--- src/rtl/ppu_pkg.sv ---
// Shared PPU definitions: mode encoding, framebuffer-writer states and frame geometry.
// Also holds the helper that left-aligns a partially filled pixel group.
package ppu_pkg;

   typedef enum logic [1:0] {
      H_BLANK = 2'd0,
      V_BLANK = 2'd1,
      SCAN    = 2'd2,
      DRAW    = 2'd3
   } PPU_STATES_t;

   typedef enum logic [1:0] {
      FBW_WAIT_FRAME = 2'd0,
      FBW_LINE       = 2'd1,
      FBW_FLUSH      = 2'd2,
      FBW_FRAME_END  = 2'd3
   } FBW_STATES_t;

   localparam int H_PIX             = 160;
   localparam int V_LINES           = 144;
   localparam int FB_BYTES_PER_LINE = 40;
   localparam int FB_BUF_BYTES      = 5760;

   // Moves the pixels collected so far to the top of the byte; empty slots read as 00.
   function automatic logic [7:0] flush_align(input logic [7:0] shift, input logic [1:0] slot);
      logic [7:0] aligned;
      case (slot)
         2'd1:    aligned = {shift[1:0], 6'b0};
         2'd2:    aligned = {shift[3:0], 4'b0};
         2'd3:    aligned = {shift[5:0], 2'b0};
         default: aligned = shift;
      endcase
      return aligned;
   endfunction

endpackage

--- src/rtl/ppu_px_packer.sv ---
// Maps each accepted pixel through the palette and packs four 2-bit shades per byte.
// A flush emits a partially filled group left-aligned; the byte strobe is registered.
module ppu_px_packer #(
   parameter bit APPLY_PALETTE = 1'b1
) (
   input  logic       clk,
   input  logic       rst,
   input  logic [1:0] px_in,
   input  logic       accept,
   input  logic       flush,
   input  logic [7:0] palette,
   output logic [1:0] slot,
   output logic [7:0] pack_data,
   output logic       pack_valid
);
   import ppu_pkg::*;

   logic [1:0] shade;
   logic [7:0] shift_reg;
   logic [1:0] slot_reg;
   logic [7:0] data_reg;
   logic       valid_reg;

   always_comb begin
      shade = px_in;
      if (APPLY_PALETTE) begin
         shade = palette[{px_in, 1'b1} -: 2];
      end
   end

   always_ff @(posedge clk) begin
      if (rst) begin
         shift_reg <= 8'h00;
         slot_reg  <= 2'd0;
         data_reg  <= 8'h00;
         valid_reg <= 1'b0;
      end else begin
         valid_reg <= 1'b0;
         if (accept) begin
            if (slot_reg == 2'd3) begin
               data_reg  <= {shift_reg[5:0], shade};
               valid_reg <= 1'b1;
               shift_reg <= 8'h00;
               slot_reg  <= 2'd0;
            end else begin
               shift_reg <= {shift_reg[5:0], shade};
               slot_reg  <= slot_reg + 2'd1;
            end
         end else if (flush) begin
            if (slot_reg != 2'd0) begin
               data_reg  <= flush_align(shift_reg, slot_reg);
               valid_reg <= 1'b1;
            end
            shift_reg <= 8'h00;
            slot_reg  <= 2'd0;
         end
      end
   end

   assign slot       = slot_reg;
   assign pack_data  = data_reg;
   assign pack_valid = valid_reg;

endmodule

--- src/rtl/ppu_fb_writer.sv ---
// Captures PPU pixels into the back half of a double-buffered 2bpp framebuffer,
// tracks line/frame position from PPU mode edges and swaps buffers at frame end.
module ppu_fb_writer #(
   parameter int H_PIX         = ppu_pkg::H_PIX,
   parameter int V_LINES       = ppu_pkg::V_LINES,
   parameter int FB_AW         = 14,
   parameter bit APPLY_PALETTE = 1'b1
) (
   input  logic             clk,
   input  logic             rst,
   input  logic [1:0]       px_in,
   input  logic             px_valid,
   input  logic [1:0]       ppu_mode,
   input  logic [7:0]       palette,
   input  logic             disp_busy,
   output logic             fb_we,
   output logic [FB_AW-1:0] fb_addr,
   output logic [7:0]       fb_wdata,
   output logic             front_buf,
   output logic             frame_done,
   output logic             frame_dropped,
   output logic             line_overrun
);
   import ppu_pkg::*;

   localparam int XW        = $clog2(H_PIX + 1);
   localparam int YW        = $clog2(V_LINES);
   localparam int BUF_BYTES = FB_BYTES_PER_LINE * V_LINES;
   localparam logic [XW-1:0] X_LIM  = XW'(H_PIX);
   localparam logic [YW-1:0] Y_LAST = YW'(V_LINES - 1);

   FBW_STATES_t state_reg, state_next;
   PPU_STATES_t mode_in, mode_reg;
   logic [XW-1:0]    x_reg, x_next;
   logic [YW-1:0]    y_reg, y_next;
   logic             front_reg, front_next;
   logic             dropped_reg, dropped_next;
   logic             overrun_reg, overrun_next;
   logic             forced_reg, forced_next;
   logic             accept_px, flush_px;
   logic [1:0]       slot;
   logic             write_event;
   logic [FB_AW-1:0] y_ext, base_addr, addr_calc, addr_reg;

   assign mode_in = PPU_STATES_t'(ppu_mode);

   ppu_px_packer #(
      .APPLY_PALETTE(APPLY_PALETTE)
   ) u_packer (
      .clk       (clk),
      .rst       (rst),
      .px_in     (px_in),
      .accept    (accept_px),
      .flush     (flush_px),
      .palette   (palette),
      .slot      (slot),
      .pack_data (fb_wdata),
      .pack_valid(fb_we)
   );

   always_comb begin
      state_next   = state_reg;
      x_next       = x_reg;
      y_next       = y_reg;
      front_next   = front_reg;
      dropped_next = dropped_reg;
      overrun_next = overrun_reg;
      forced_next  = forced_reg;
      accept_px    = 1'b0;
      flush_px     = 1'b0;
      case (state_reg)
         FBW_WAIT_FRAME: begin
            if (mode_reg == V_BLANK && mode_in == SCAN) begin
               state_next  = FBW_LINE;
               x_next      = '0;
               y_next      = '0;
               forced_next = 1'b0;
            end
         end
         FBW_LINE: begin
            // A pixel landing on the closing mode edge is still taken before the flush.
            if (px_valid) begin
               if (x_reg < X_LIM) begin
                  accept_px = 1'b1;
                  x_next    = x_reg + 1'b1;
               end else begin
                  overrun_next = 1'b1;
               end
            end
            if (mode_reg == DRAW && mode_in == H_BLANK) begin
               state_next = FBW_FLUSH;
            end else if (mode_reg != V_BLANK && mode_in == V_BLANK) begin
               state_next  = FBW_FLUSH;
               forced_next = 1'b1;
            end
         end
         FBW_FLUSH: begin
            flush_px = 1'b1;
            x_next   = '0;
            if (forced_reg || y_reg == Y_LAST) begin
               y_next     = '0;
               state_next = FBW_FRAME_END;
            end else begin
               y_next     = y_reg + 1'b1;
               state_next = FBW_LINE;
            end
         end
         FBW_FRAME_END: begin
            if (!disp_busy) begin
               front_next = ~front_reg;
            end else begin
               dropped_next = 1'b1;
            end
            state_next = FBW_WAIT_FRAME;
         end
         default: state_next = FBW_WAIT_FRAME;
      endcase
   end

   // Byte address of the current group: back*BUF_BYTES + y*40 + x/4, y*40 built from shifts.
   always_comb begin
      y_ext     = FB_AW'(y_reg);
      base_addr = front_reg ? '0 : FB_AW'(BUF_BYTES);
      addr_calc = base_addr + (y_ext << 5) + (y_ext << 3) + FB_AW'(x_reg >> 2);
   end

   assign write_event = (accept_px && slot == 2'd3) || (flush_px && slot != 2'd0);

   always_ff @(posedge clk) begin
      if (rst) begin
         state_reg   <= FBW_WAIT_FRAME;
         mode_reg    <= H_BLANK;
         x_reg       <= '0;
         y_reg       <= '0;
         front_reg   <= 1'b1;
         dropped_reg <= 1'b0;
         overrun_reg <= 1'b0;
         forced_reg  <= 1'b0;
         addr_reg    <= '0;
      end else begin
         state_reg   <= state_next;
         mode_reg    <= mode_in;
         x_reg       <= x_next;
         y_reg       <= y_next;
         front_reg   <= front_next;
         dropped_reg <= dropped_next;
         overrun_reg <= overrun_next;
         forced_reg  <= forced_next;
         if (write_event) begin
            addr_reg <= addr_calc;
         end
      end
   end

   assign fb_addr       = addr_reg;
   assign front_buf     = front_reg;
   assign frame_done    = (state_reg == FBW_FRAME_END);
   assign frame_dropped = dropped_reg;
   assign line_overrun  = overrun_reg;

endmodule

--- config.mk ---
export PLATFORM = ihp-sg13g2
export DESIGN_NAME = ppu_fb_writer
export DESIGN_NICKNAME = d
export VERILOG_FILES = /design/src/rtl/ppu_pkg.sv /design/src/rtl/ppu_px_packer.sv /design/src/rtl/ppu_fb_writer.sv
export SDC_FILE = /design/constraint.sdc
export NUM_CORES = 1
export LEC_CHECK = 0
export ABC_AREA = 1
export BUFFER_PORTS_ARGS = -buffer_cell sg13g2_buf_2
export CAP_MARGIN = 20
export CORE_ASPECT_RATIO = 1.75
export CORE_MARGIN = 25
export CORE_UTILIZATION = 40
export CTS_CLUSTER_SIZE = 4
export DETAILED_ROUTE_END_ITERATION = 12
export PLACE_DENSITY = 0.64
export SLEW_MARGIN = 20
export SYNTH_ARGS = -nofsm -noshare
export SYNTH_HDL_FRONTEND = slang
export SYNTH_SLANG_ARGS = --single-unit
export TNS_END_PERCENT = 5
--- constraint.sdc ---
create_clock -name clk -period 1.2 [get_ports clk]
set_input_delay 0.12 -clock clk [delete_from_list [all_inputs] [get_ports clk]]
set_output_delay 0.12 -clock clk [all_outputs]
set_load 0.03 [all_outputs]
==> reports/results.env, run 1 <==
RUN_STATUS='finished with violations'
VIOLATED_CHECKS='fanout limit, setup timing'
SYNTHXORXNORAREAFRAC_PCT=3.73
CRIT_REQUIRED_PS=1370
MOST_AREA_CONSUMING_CELLS_AFTER_SYNTHESIS='sg13g2_dfrbpq_1 (48%), sg13g2_nand2_1 (6.5%), sg13g2_nor2_1 (6.2%)'
ARRIVAL_PS=1540
SYNTH-SIMPLE-AREA-SHARE_PCT=25.8
POSTLAYOUTSETUPSLACKWORST_PS=-162
FIN_SKEW_PS=5.52
YOSYS.CELL_COUNT.TOP_TYPE='sg13g2_dfrbpq_1'
SYNTH_COMB_AREA_LEADER='simple AND/OR/NAND/NOR gates'
NUMBER_OF_TAPCELLS=0
NUMBER_OF_ANTENNA_VIOLATIONS_AT_THE_FIRST_CHECK_IN_GLOBAL_ROUTING=0
NON_FILLER_CELLS_IN_THE_FINISHED_LAYOUT=650
SETUP_VIOLATIONS=26
NUM_VIAS=3273
CPLARGESTDELAYFAMILY='simple AND/OR/NAND/NOR gates'
CRITPATHCAPTURETYPE='flip-flop'
WORST-SETUP-PATH-TYPE='flip-flop to flip-flop'
POST_SYNTH_INST_COUNT=412
SYNTH_TOP_CELLS_BY_COUNT='sg13g2_dfrbpq_1 (57), sg13g2_inv_1 (52), sg13g2_nand2_1 (52), sg13g2_nor2_1 (50), sg13g2_o21ai_1 (38)'
FLOORPLAN.ROWS=41
DIE-HEIGHT_UM=210
TIMING.CRITICAL_PATH.MODE_CELL='sg13g2_nor2_2'
AREA_DELTA_SYNTH_FINAL_PCT=46.9
SYNTH_LARGEST_TYPE_AREA_FRACTION_PCT=47.9
DRIVE_ABOVE_1_SHARE_PCT=20.0
REPORT.POWER.TOTAL_W=0.00574
PER_CELL_VIA_COUNT_IN_THE_ROUTED_DESIGN=5.04
FIRST_GLOBAL_VIAS=3178
NETLIST_AREA_UM2=5830
RSZ0062_AT_GRT='yes'
GRT.TOTAL_USAGE_PCT=5.92
SEQCELLAREA_UM2=2810
TOTAL_COUNT_OF_MAX_TRANSITION_VIOLATIONS_IN_THE_FINAL_REPORT=0
CELLPOWERDENSITY_nW_PER_UM2=671
FINALWORSTPATHREQUIREDPERIOD_PS=1360
DETAILROUTE.WIRELENGTH.METAL3_MM=4.33
YS_WARN_COUNT=1
IRDROPWORSTVDD_uV=6070
PLACE.GP.CONGESTION=0.530
FRACTION_OF_THE_MAPPED_NETLIST_AREA_IN_COMPOUND_GATES_PCT=15.3
IO_COUNT=43
WORSTPATHCELLLIST='o21ai_1, nand3_1, nor2_2, buf_2, inv_4, nor2_2, nor2_2, nand2_2, inv_4, buf_16, buf_16, o21ai_1, a21oi_2'
START_KIND='flip-flop'
NETS=654
DETAILEDROUTE.FIRSTITERATIONVIOLATIONS=167
CORE-AREA_UM2=14100
WORST_SKEW_PAIR.LATE_LATENCY_PS=300
CTS_ROOT_BUFFER='sg13g2_buf_8'
SYN_AREA_PER_CELL_UM2=14.2
FANOUT_VIOLATIONS=1
POST-ROUTE-DRC-COUNT=0
CLK_PIN_SLEW_PS=30
TIMING.CRITICAL_PATH.SLOWEST_STAGE_CELL='sg13g2_dfrbpq_2'
NUMCTSBUFFERS=17
TIGHTESTPINTRANSITION_PS=192
METAL4_ROUTED_WIRELENGTH_UM=590
FILLCELLCOUNT=786
ROUTED_LENGTH_ON_METAL2_MM=7.36
TOTAL_AREA_OF_MULTI_INPUT_COMBINATIONAL_CELLS_UM2=2670
CRITPATHMAXSTAGEDELAY_PS=180
DETAILEDROUTE.FIRSTPASSITERATIONCOUNT=4
BUFFER_PORTS.INSERTED=42
START_UTIL_PCT=41.5
DP_HPWL_MM=9.49
MAX_CAP_VIOLATIONS=0
RELSLEWSLACK_PCT=92.3
DIE_X_UM=141
SYNTH_AREA_LEADER_CELL='sg13g2_dfrbpq_1'
CRITICAL_PATH_BUF_INV_COUNT=5
ANTENNA_CELLS_INSERTED=0
CTS_NUM_SINKS=57
GRT_START_MAX_NET_PINS=17
DISTINCT_CELL_TYPE_COUNT_OF_THE_SYNTHESIZED_NETLIST=26
WL_PER_CELL_UM=19.0
FIRST_PASS_GRT_WIRE_LENGTH_MM=19.3
MAX_FREQ_MHz=734
POWER_LEAKAGE_nW=396
ANTENNA_NETS_POST_ROUTE=0
SYNTH.AREA.MUX_SHARE_PCT=0
SYNTH_SEQ_CELLS=57
TRITONCTS='done'
GLOBALROUTE.TOTALOVERFLOW=0
YOSYS_MOST_USED_DFF='sg13g2_dfrbpq_1'
DPL.CELL_COUNT=597
LARGEST_REG_FLOPS=14
FINAL-HOLD-VIOLATION-COUNT=0
CTS_BUFFER_DEPTH=2
WL_MM=12.3
TIMING.CRITICAL_PATH.FANOUT_MAX=8
FIN_CRIT_SH_PCT=114
DIE_AREA_UM2=29600
YS_SEQ_AREA_SHARE_PCT=47.9
HOLD_PATH_CLASS='input port to flip-flop'
FIN_SETUP_TNS_PS=-2990
HTREEDEPTH=4
timing repair:
item                                    CTS  global route
resized for setup                        17            23
setup buffers                            21             3
endpoints found under the setup margin   33            44
hold buffers                              1             0
endpoints found under the hold margin     1             0
pin swaps                                 9            12
worst register-to-register path, stage by stage (launching register included):
cell and delay [ps]:
sg13g2_dfrbpq_2 180, sg13g2_o21ai_1 130, sg13g2_nand3_1 130, sg13g2_nor2_2 120, sg13g2_buf_2 120, sg13g2_inv_4 30
sg13g2_nor2_2 60, sg13g2_nor2_2 40, sg13g2_nand2_2 50, sg13g2_inv_4 50, sg13g2_buf_16 80, sg13g2_buf_16 70
sg13g2_o21ai_1 120, sg13g2_a21oi_2 50
report_power, final:
| part | switching (W) | internal [W] |
|---|---|---|
| registers | 0.0000140 | 0.00261 |
| logic | 0.000174 | 0.0000930 |
| clock network | 0.000776 | 0.00207 |
| total | 0.000965 | 0.00478 |
path summary, 6_finish.rpt:
check	cells past startpoint	end	slack (ps)	from
worst min-delay path	3	mode_reg[0]	10	ppu_mode[0]
worst max-delay path	13	fb_addr[10]	-160	x_reg[5]
worst max register to register	13	fb_addr[10]	-160	x_reg[5]
worst min register to register	2	frame_dropped	280	frame_dropped
metal layers:
metal   vias to the layer above  GRT usage, %  part of all wire [%]
Metal5                        -             0                  0.38
Metal4                        3         0.199                   4.8
Metal3                       89          7.71                    35
Metal2                     1361          16.7                    60
Metal1                     1820             -                     -
stage by stage:
| stage | setup WS (ps) | hold WS, ps | cell area, µm² | utilization, % |
|---|---|---|---|---|
| 6_report | -162 | 10.1 | 8570 | 60.9 |
| 2_1_floorplan | -56.0 | 212 | 6250 | - |
| 3_3_place_gp | -136 | 274 | 7320 | 52.1 |
| 3_5_place_dp | -387 | 277 | 7330 | 52.1 |
| 5_1_grt | -245 | 2.11 | 8570 | 60.9 |
| 4_1_cts | -159 | 0.134 | 8440 | 60.0 |
cells by family after synthesis:
logic type                after synthesis
other                                   1
and+or+nand+nor                       179
AOI/OAI and AO/OA                      93
DFF                                    57
xor gates and xnor gates               15
buffers and inverters                  67
final cells by class:
cell class / count / share of cell area [%]
Multi-Input combinational cell: 287 / 31.2
Tie cell: 57 / 4.83
Clock inverter: 7 / 0.445
Inverter: 56 / 3.79
Sequential cell: 57 / 32.8
Timing Repair Buffer: 162 / 17.7
Clock buffer: 24 / 9.34
cells in the final DEF (no fill, tap or decap), types with 19 or more instances in the layout:
master and instances:
sg13g2_buf_1 101, sg13g2_dfrbpq_1 49, sg13g2_tiehi 57, sg13g2_inv_1 56, sg13g2_buf_2 56, sg13g2_nand2_1 50, sg13g2_nor2_1 44, sg13g2_a21oi_1 31
sg13g2_a22oi_1 20, sg13g2_nand3_1 20, sg13g2_buf_16 19, sg13g2_o21ai_1 38
Note: power is estimated with default switching activity, not from simulation.
==> run 2: changes to the inputs <==
PLACE_DENSITY = 0.61   (was 0.64)
TNS_END_PERCENT = unset   (was 5)
clock period = 1.8 ns   (was 1.2 ns; I/O delays follow)
==> reports/results.env, run 2 (synthesis results as in run 1) <==
HOLDCRITSTARTPOINT='rst'
P_COMB_SHARE_PCT=4.0
POWER_LEAKAGE_nW=444
WL_PER_CELL_UM=21.0
CTS_ROOT_BUFFER='sg13g2_buf_8'
CRITICAL_PATH.STARTPOINT='x_reg[5]'
WORST_HOLD_SLACK_PS=52.1
LARGEST_REG_FLOPS=14
FILLCELLCOUNT=854
CRITPATHCAPTURETYPE='flip-flop'
TIMING.CRITICAL_PATH.FANOUT_MAX=8
FINAL-HOLD-VIOLATION-COUNT=0
DIE_X_UM=141
NUMCTSBUFFERS=17
NETS=552
ARRIVAL_PS=1800
RUN_STATUS='finished with violations'
FINALWORSTPATHREQUIREDPERIOD_PS=1630
DETAILEDROUTE.FIRSTPASSITERATIONCOUNT=4
DIE-HEIGHT_UM=210
PLACE.GP.CONGESTION=0.523
VIOLATED_CHECKS='fanout limit'
CORE-AREA_UM2=14100
DIE_AREA_UM2=29600
MAX_FREQ_MHz=613
PWR-SHARE-SEQ_PCT=47.0
CRIT_REQUIRED_PS=1960
TIGHTESTPINTRANSITION_PS=398
ANTENNA_CELLS_INSERTED=0
FANOUT_VIOLATIONS=1
REPORT.POWER.TOTAL_W=0.00373
WORST-SETUP-PATH-TYPE='flip-flop to flip-flop'
TOTAL_COUNT_OF_MAX_TRANSITION_VIOLATIONS_IN_THE_FINAL_REPORT=0
FIN_SETUP_TNS_PS=0
WL_MM=11.4
GRT.TOTAL_USAGE_PCT=5.63
BUFFER_PORTS.INSERTED=42
HTREEDEPTH=4
POST_CTS_HOLD_BUFFER_COUNT=0
FLOORPLAN.ROWS=41
SETUP_VIOLATIONS=0
RSZ0062_AT_GRT='no'
NETSWITCHINGPOWER_W=0.000608
CELLPOWERDENSITY_nW_PER_UM2=501
TRITONCTS='done'
DETAILEDROUTE.FIRSTITERATIONVIOLATIONS=133
FIN_SKEW_PS=6.18
FINAL_CELL_MIX='sg13g2_inv_1 (59), sg13g2_dfrbpq_1 (57), sg13g2_tiehi (57), sg13g2_nand2_1 (52), sg13g2_nor2_1 (50)'
START_UTIL_PCT=41.5
RELSLEWSLACK_PCT=84.1
CTS_BUFFER_DEPTH=2
WORST_SKEW_PAIR.LATE_LATENCY_PS=300
DRIVE_ABOVE_1_SHARE_PCT=15.3
MAX_CAP_VIOLATIONS=0
RR_WORST_DEPTH=12
FIRST_GLOBAL_VIAS=2873
FIN_CRIT_SH_PCT=90.7
CLOCK_POWER_SHARE_PCT=49.1
POST-ROUTE-DRC-COUNT=0
TIMING.REG2REG.SETUP_SLACK_PS=170
CLK_PIN_SLEW_PS=30
NUMBER_OF_ANTENNA_VIOLATIONS_AT_THE_FIRST_CHECK_IN_GLOBAL_ROUTING=0
NUMBER_OF_TAPCELLS=0
PER_CELL_VIA_COUNT_IN_THE_ROUTED_DESIGN=5.33
WORSTHOLDPATHCELLS=2
START_KIND='flip-flop'
INTPOWER_W=0.00312
HOLD_PATH_CLASS='input port to flip-flop'
IO_COUNT=43
WORST_R2R_STARTPOINT='x_reg[5]'
IRDROPWORSTVDD_uV=4900
GLOBALROUTE.TOTALOVERFLOW=0
MOST_COMMON_LIBRARY_CELL_IN_THE_LAYOUT_IGNORING_FILL_AND_TAPS='sg13g2_inv_1'
AREA_DELTA_SYNTH_FINAL_PCT=27.8
FIRST_PASS_GRT_WIRE_LENGTH_MM=18.1
DP_HPWL_MM=9.06
NUM_VIAS=2885
GRT_START_MAX_NET_PINS=17
NETSWITCHINGFRACTION_PCT=16.3
ANTENNA_NETS_POST_ROUTE=0
CTS_NUM_SINKS=57
-- run 2: cell type report --
cell class	count	area [µm²]	area share, %
clock buffer	17	749	10.1
tie	57	414	5.55
multi-input combinational	287	2610	35.0
timing repair buffer	60	530	7.11
inverter	56	319	4.28
sequential	57	2790	37.5
clock inverter	7	38.1	0.511
-- run 2: per-layer routing --
layer	wire length (µm)	GRT usage (%)	vias to the layer above	part of all wire, %
Metal5	0	0	-	0
Metal4	341	0	0	3.0
Metal3	4220	7.70	67	37
Metal2	6790	15.7	1215	60
Metal1	-	-	1603	-
-- run 2: metrics by stage --
stage	setup slack [ps]	utilization, %	instance area [µm²]	cells
finish	168	53.0	7450	541
global route	22.1	53.0	7450	541
CTS	42.0	52.8	7420	539
detailed placement	48.1	47.2	6630	515
global placement	60.9	47.2	6630	515
floorplan	474	-	6240	468
-- run 2: repair_timing --
action	CTS	global route
setup endpoints to repair	0	17
gates resized for setup	0	1
setup buffers	0	2
-- run 2: final timing paths --
check                     endpoint
max          u_packer.pack_data[6]
min reg2reg               x_reg[3]
min            u_packer.pack_valid
max reg2reg  u_packer.pack_data[6]
-- run 2: power groups by stage --
stage | Combinational [W] | Sequential, W | Clock (W)
global route | 0.000169 | 0.00175 | 0.00192
finish | 0.000149 | 0.00175 | 0.00183
global placement | 0.000141 | 0.00177 | 0
floorplan | 0.0000957 | 0.00177 | 0
detailed placement | 0.000143 | 0.00177 | 0
CTS | 0.000143 | 0.00175 | 0.00186
-- run 2: critical path, cell delays in order, from the launching register on --
cell and delay [ps]:
sg13g2_dfrbpq_1 230, sg13g2_o21ai_1 190, sg13g2_nand3_1 160, sg13g2_nor2_2 110, sg13g2_buf_8 100, sg13g2_inv_4 40, sg13g2_nor2_2 140, sg13g2_nor2_1 70
sg13g2_nand2_2 80, sg13g2_inv_4 60, sg13g2_buf_1 150, sg13g2_o21ai_1 120, sg13g2_a21oi_1 50
==> run 3: changes to the inputs <==
clock period = 1.6 ns   (was 1.8 ns; I/O delays follow)
==> reports/results.env, run 3 (synthesis results as in run 1) <==
PLACE_WS_PS=97.3
PLACE.GP.CONGESTION=0.520
START_KIND='flip-flop'
FINAL-HOLD-VIOLATION-COUNT=0
TOTAL_COUNT_OF_MAX_TRANSITION_VIOLATIONS_IN_THE_FINAL_REPORT=0
ARRIVAL_PS=1610
IO_COUNT=43
PWR-SHARE-SEQ_PCT=47.0
POWER_LEAKAGE_nW=441
BUFFER_PORTS.INSERTED=42
AREA_DELTA_SYNTH_FINAL_PCT=28.6
DPL.CELL_COUNT=520
FINAL_CELL_MIX='sg13g2_inv_1 (58), sg13g2_tiehi (57), sg13g2_dfrbpq_1 (54), sg13g2_nand2_1 (52), sg13g2_nor2_1 (47)'
TRITONCTS='done'
WORST-SETUP-PATH-TYPE='flip-flop to flip-flop'
VIOLATED_CHECKS='fanout limit'
MOST_COMMON_LIBRARY_CELL_IN_THE_LAYOUT_IGNORING_FILL_AND_TAPS='sg13g2_inv_1'
DRIVE_ABOVE_1_SHARE_PCT=16.5
HTREEDEPTH=4
TIGHTESTPINTRANSITION_PS=410
POST_CTS_HOLD_BUFFER_COUNT=0
IRDROPWORSTVDD_uV=4480
GRT_START_MAX_NET_PINS=17
MAX_FREQ_MHz=686
RUN_STATUS='finished with violations'
HOLD_PATH_CLASS='input port to flip-flop'
FLOORPLAN.ROWS=41
REPORT.POWER.TOTAL_W=0.00419
DIE_AREA_UM2=29600
CTS_NUM_SINKS=57
WORSTHOLDPATHCELLS=2
POSTLAYOUTCELLAREA_UM2=7500
P_COMB_SHARE_PCT=4.0
CRIT_REQUIRED_PS=1760
NETSWITCHINGPOWER_W=0.000679
NUMBER_OF_ANTENNA_VIOLATIONS_AT_THE_FIRST_CHECK_IN_GLOBAL_ROUTING=0
PER_CELL_VIA_COUNT_IN_THE_ROUTED_DESIGN=5.31
TIMING.CRITICAL_PATH.FANOUT_MAX=6
FIN_CRIT_SH_PCT=91.0
WL_MM=11.6
CLOCK_POWER_SHARE_PCT=49.0
RSZ0062_AT_GRT='yes'
DP_HPWL_MM=9.18
FIRST_GLOBAL_VIAS=2945
WORST_SKEW_PAIR.LATE_LATENCY_PS=290
POSTLAYOUTSETUPSLACKWORST_PS=143
DIE-HEIGHT_UM=210
FIRST_PASS_GRT_WIRE_LENGTH_MM=18.8
SETUP_VIOLATIONS=0
MAX_CAP_VIOLATIONS=0
CLK_PIN_SLEW_PS=30
DETAILEDROUTE.FIRSTPASSITERATIONCOUNT=4
NON_FILLER_CELLS_IN_THE_FINISHED_LAYOUT=546
GLOBALROUTE.TOTALOVERFLOW=0
DPL_CELL_AREA_UM2=6670
FINISH.UTILIZATION_PCT=53.3
CORE-AREA_UM2=14100
RELSLEWSLACK_PCT=83.6
ANTENNA_NETS_POST_ROUTE=0
ANTENNA_CELLS_INSERTED=0
CTS_ROOT_BUFFER='sg13g2_buf_8'
WL_PER_CELL_UM=21.2
NETS=557
FIN_SKEW_PS=5.87
POST-ROUTE-DRC-COUNT=0
NUMCTSBUFFERS=17
GRT.TOTAL_USAGE_PCT=5.75
CELLPOWERDENSITY_nW_PER_UM2=559
NETSWITCHINGFRACTION_PCT=16.2
FINALWORSTPATHREQUIREDPERIOD_PS=1460
FANOUT_VIOLATIONS=1
NUM_VIAS=2898
INTPOWER_W=0.00351
RR_WORST_DEPTH=11
DETAILEDROUTE.FIRSTITERATIONVIOLATIONS=179
CTS_BUFFER_DEPTH=2
CRITPATHCAPTURETYPE='flip-flop'
NUMBER_OF_TAPCELLS=0
LARGEST_REG_FLOPS=14
START_UTIL_PCT=41.5
DIE_X_UM=141
-- run 3: cell type report --
type	count	area (µm²)
fillers	855	6560
clock inverters	7	38.1
clock buffers	17	749
multi-input cells	287	2630
tie cells	57	414
inverters	56	321
repair buffers	65	550
flip-flops and latches	57	2800
-- run 3: layer usage --
layer | wire length [µm] | track usage [%]
Metal2 | 7180 | 16.3
Metal3 | 4220 | 7.64
Metal4 | 174 | 0
Metal5 | 0 | 0
-- run 3: critical path, stage by stage (launching register included) --
cell and delay [ps]:
sg13g2_dfrbpq_2 210, sg13g2_nand2_1 50, sg13g2_nor2b_1 120, sg13g2_xnor2_1 100, sg13g2_inv_1 50, sg13g2_o21ai_1 80, sg13g2_nand2b_1 140, sg13g2_nor2_1 110
sg13g2_nand2_1 90, sg13g2_nand3_1 60, sg13g2_nand3_1 180, sg13g2_a22oi_1 120
-- run 3: repair_timing --
item	CTS	global route
resized for setup	0	8
setup buffers	0	2
setup endpoints to repair	0	10
-- run 3: worst paths after layout --
kind / start / to / slack [ps]
max: y_reg[4] / fb_addr[13] / 140
min: rst / u_packer.slot[1] / 40
max reg2reg: y_reg[4] / fb_addr[13] / 140
min reg2reg: frame_dropped / frame_dropped / 280
-- run 3: through the flow --
step	TNS, ps	hold WS (ps)
final	0	39.3
after global routing	-9.84	33.3
after CTS	0	25.2
after floorplan	0	252
after global placement	0	273
after detailed placement	0	277
-- run 3: power by group through the flow --
stage / clock network, W / registers [W] / logic, W
after global placement: 0 / 0.00199 / 0.000163
after floorplan: 0 / 0.00199 / 0.000108
after detailed placement: 0 / 0.00199 / 0.000164
after global routing: 0.00215 / 0.00197 / 0.000193
final: 0.00205 / 0.00197 / 0.000168
after CTS: 0.00209 / 0.00197 / 0.000165
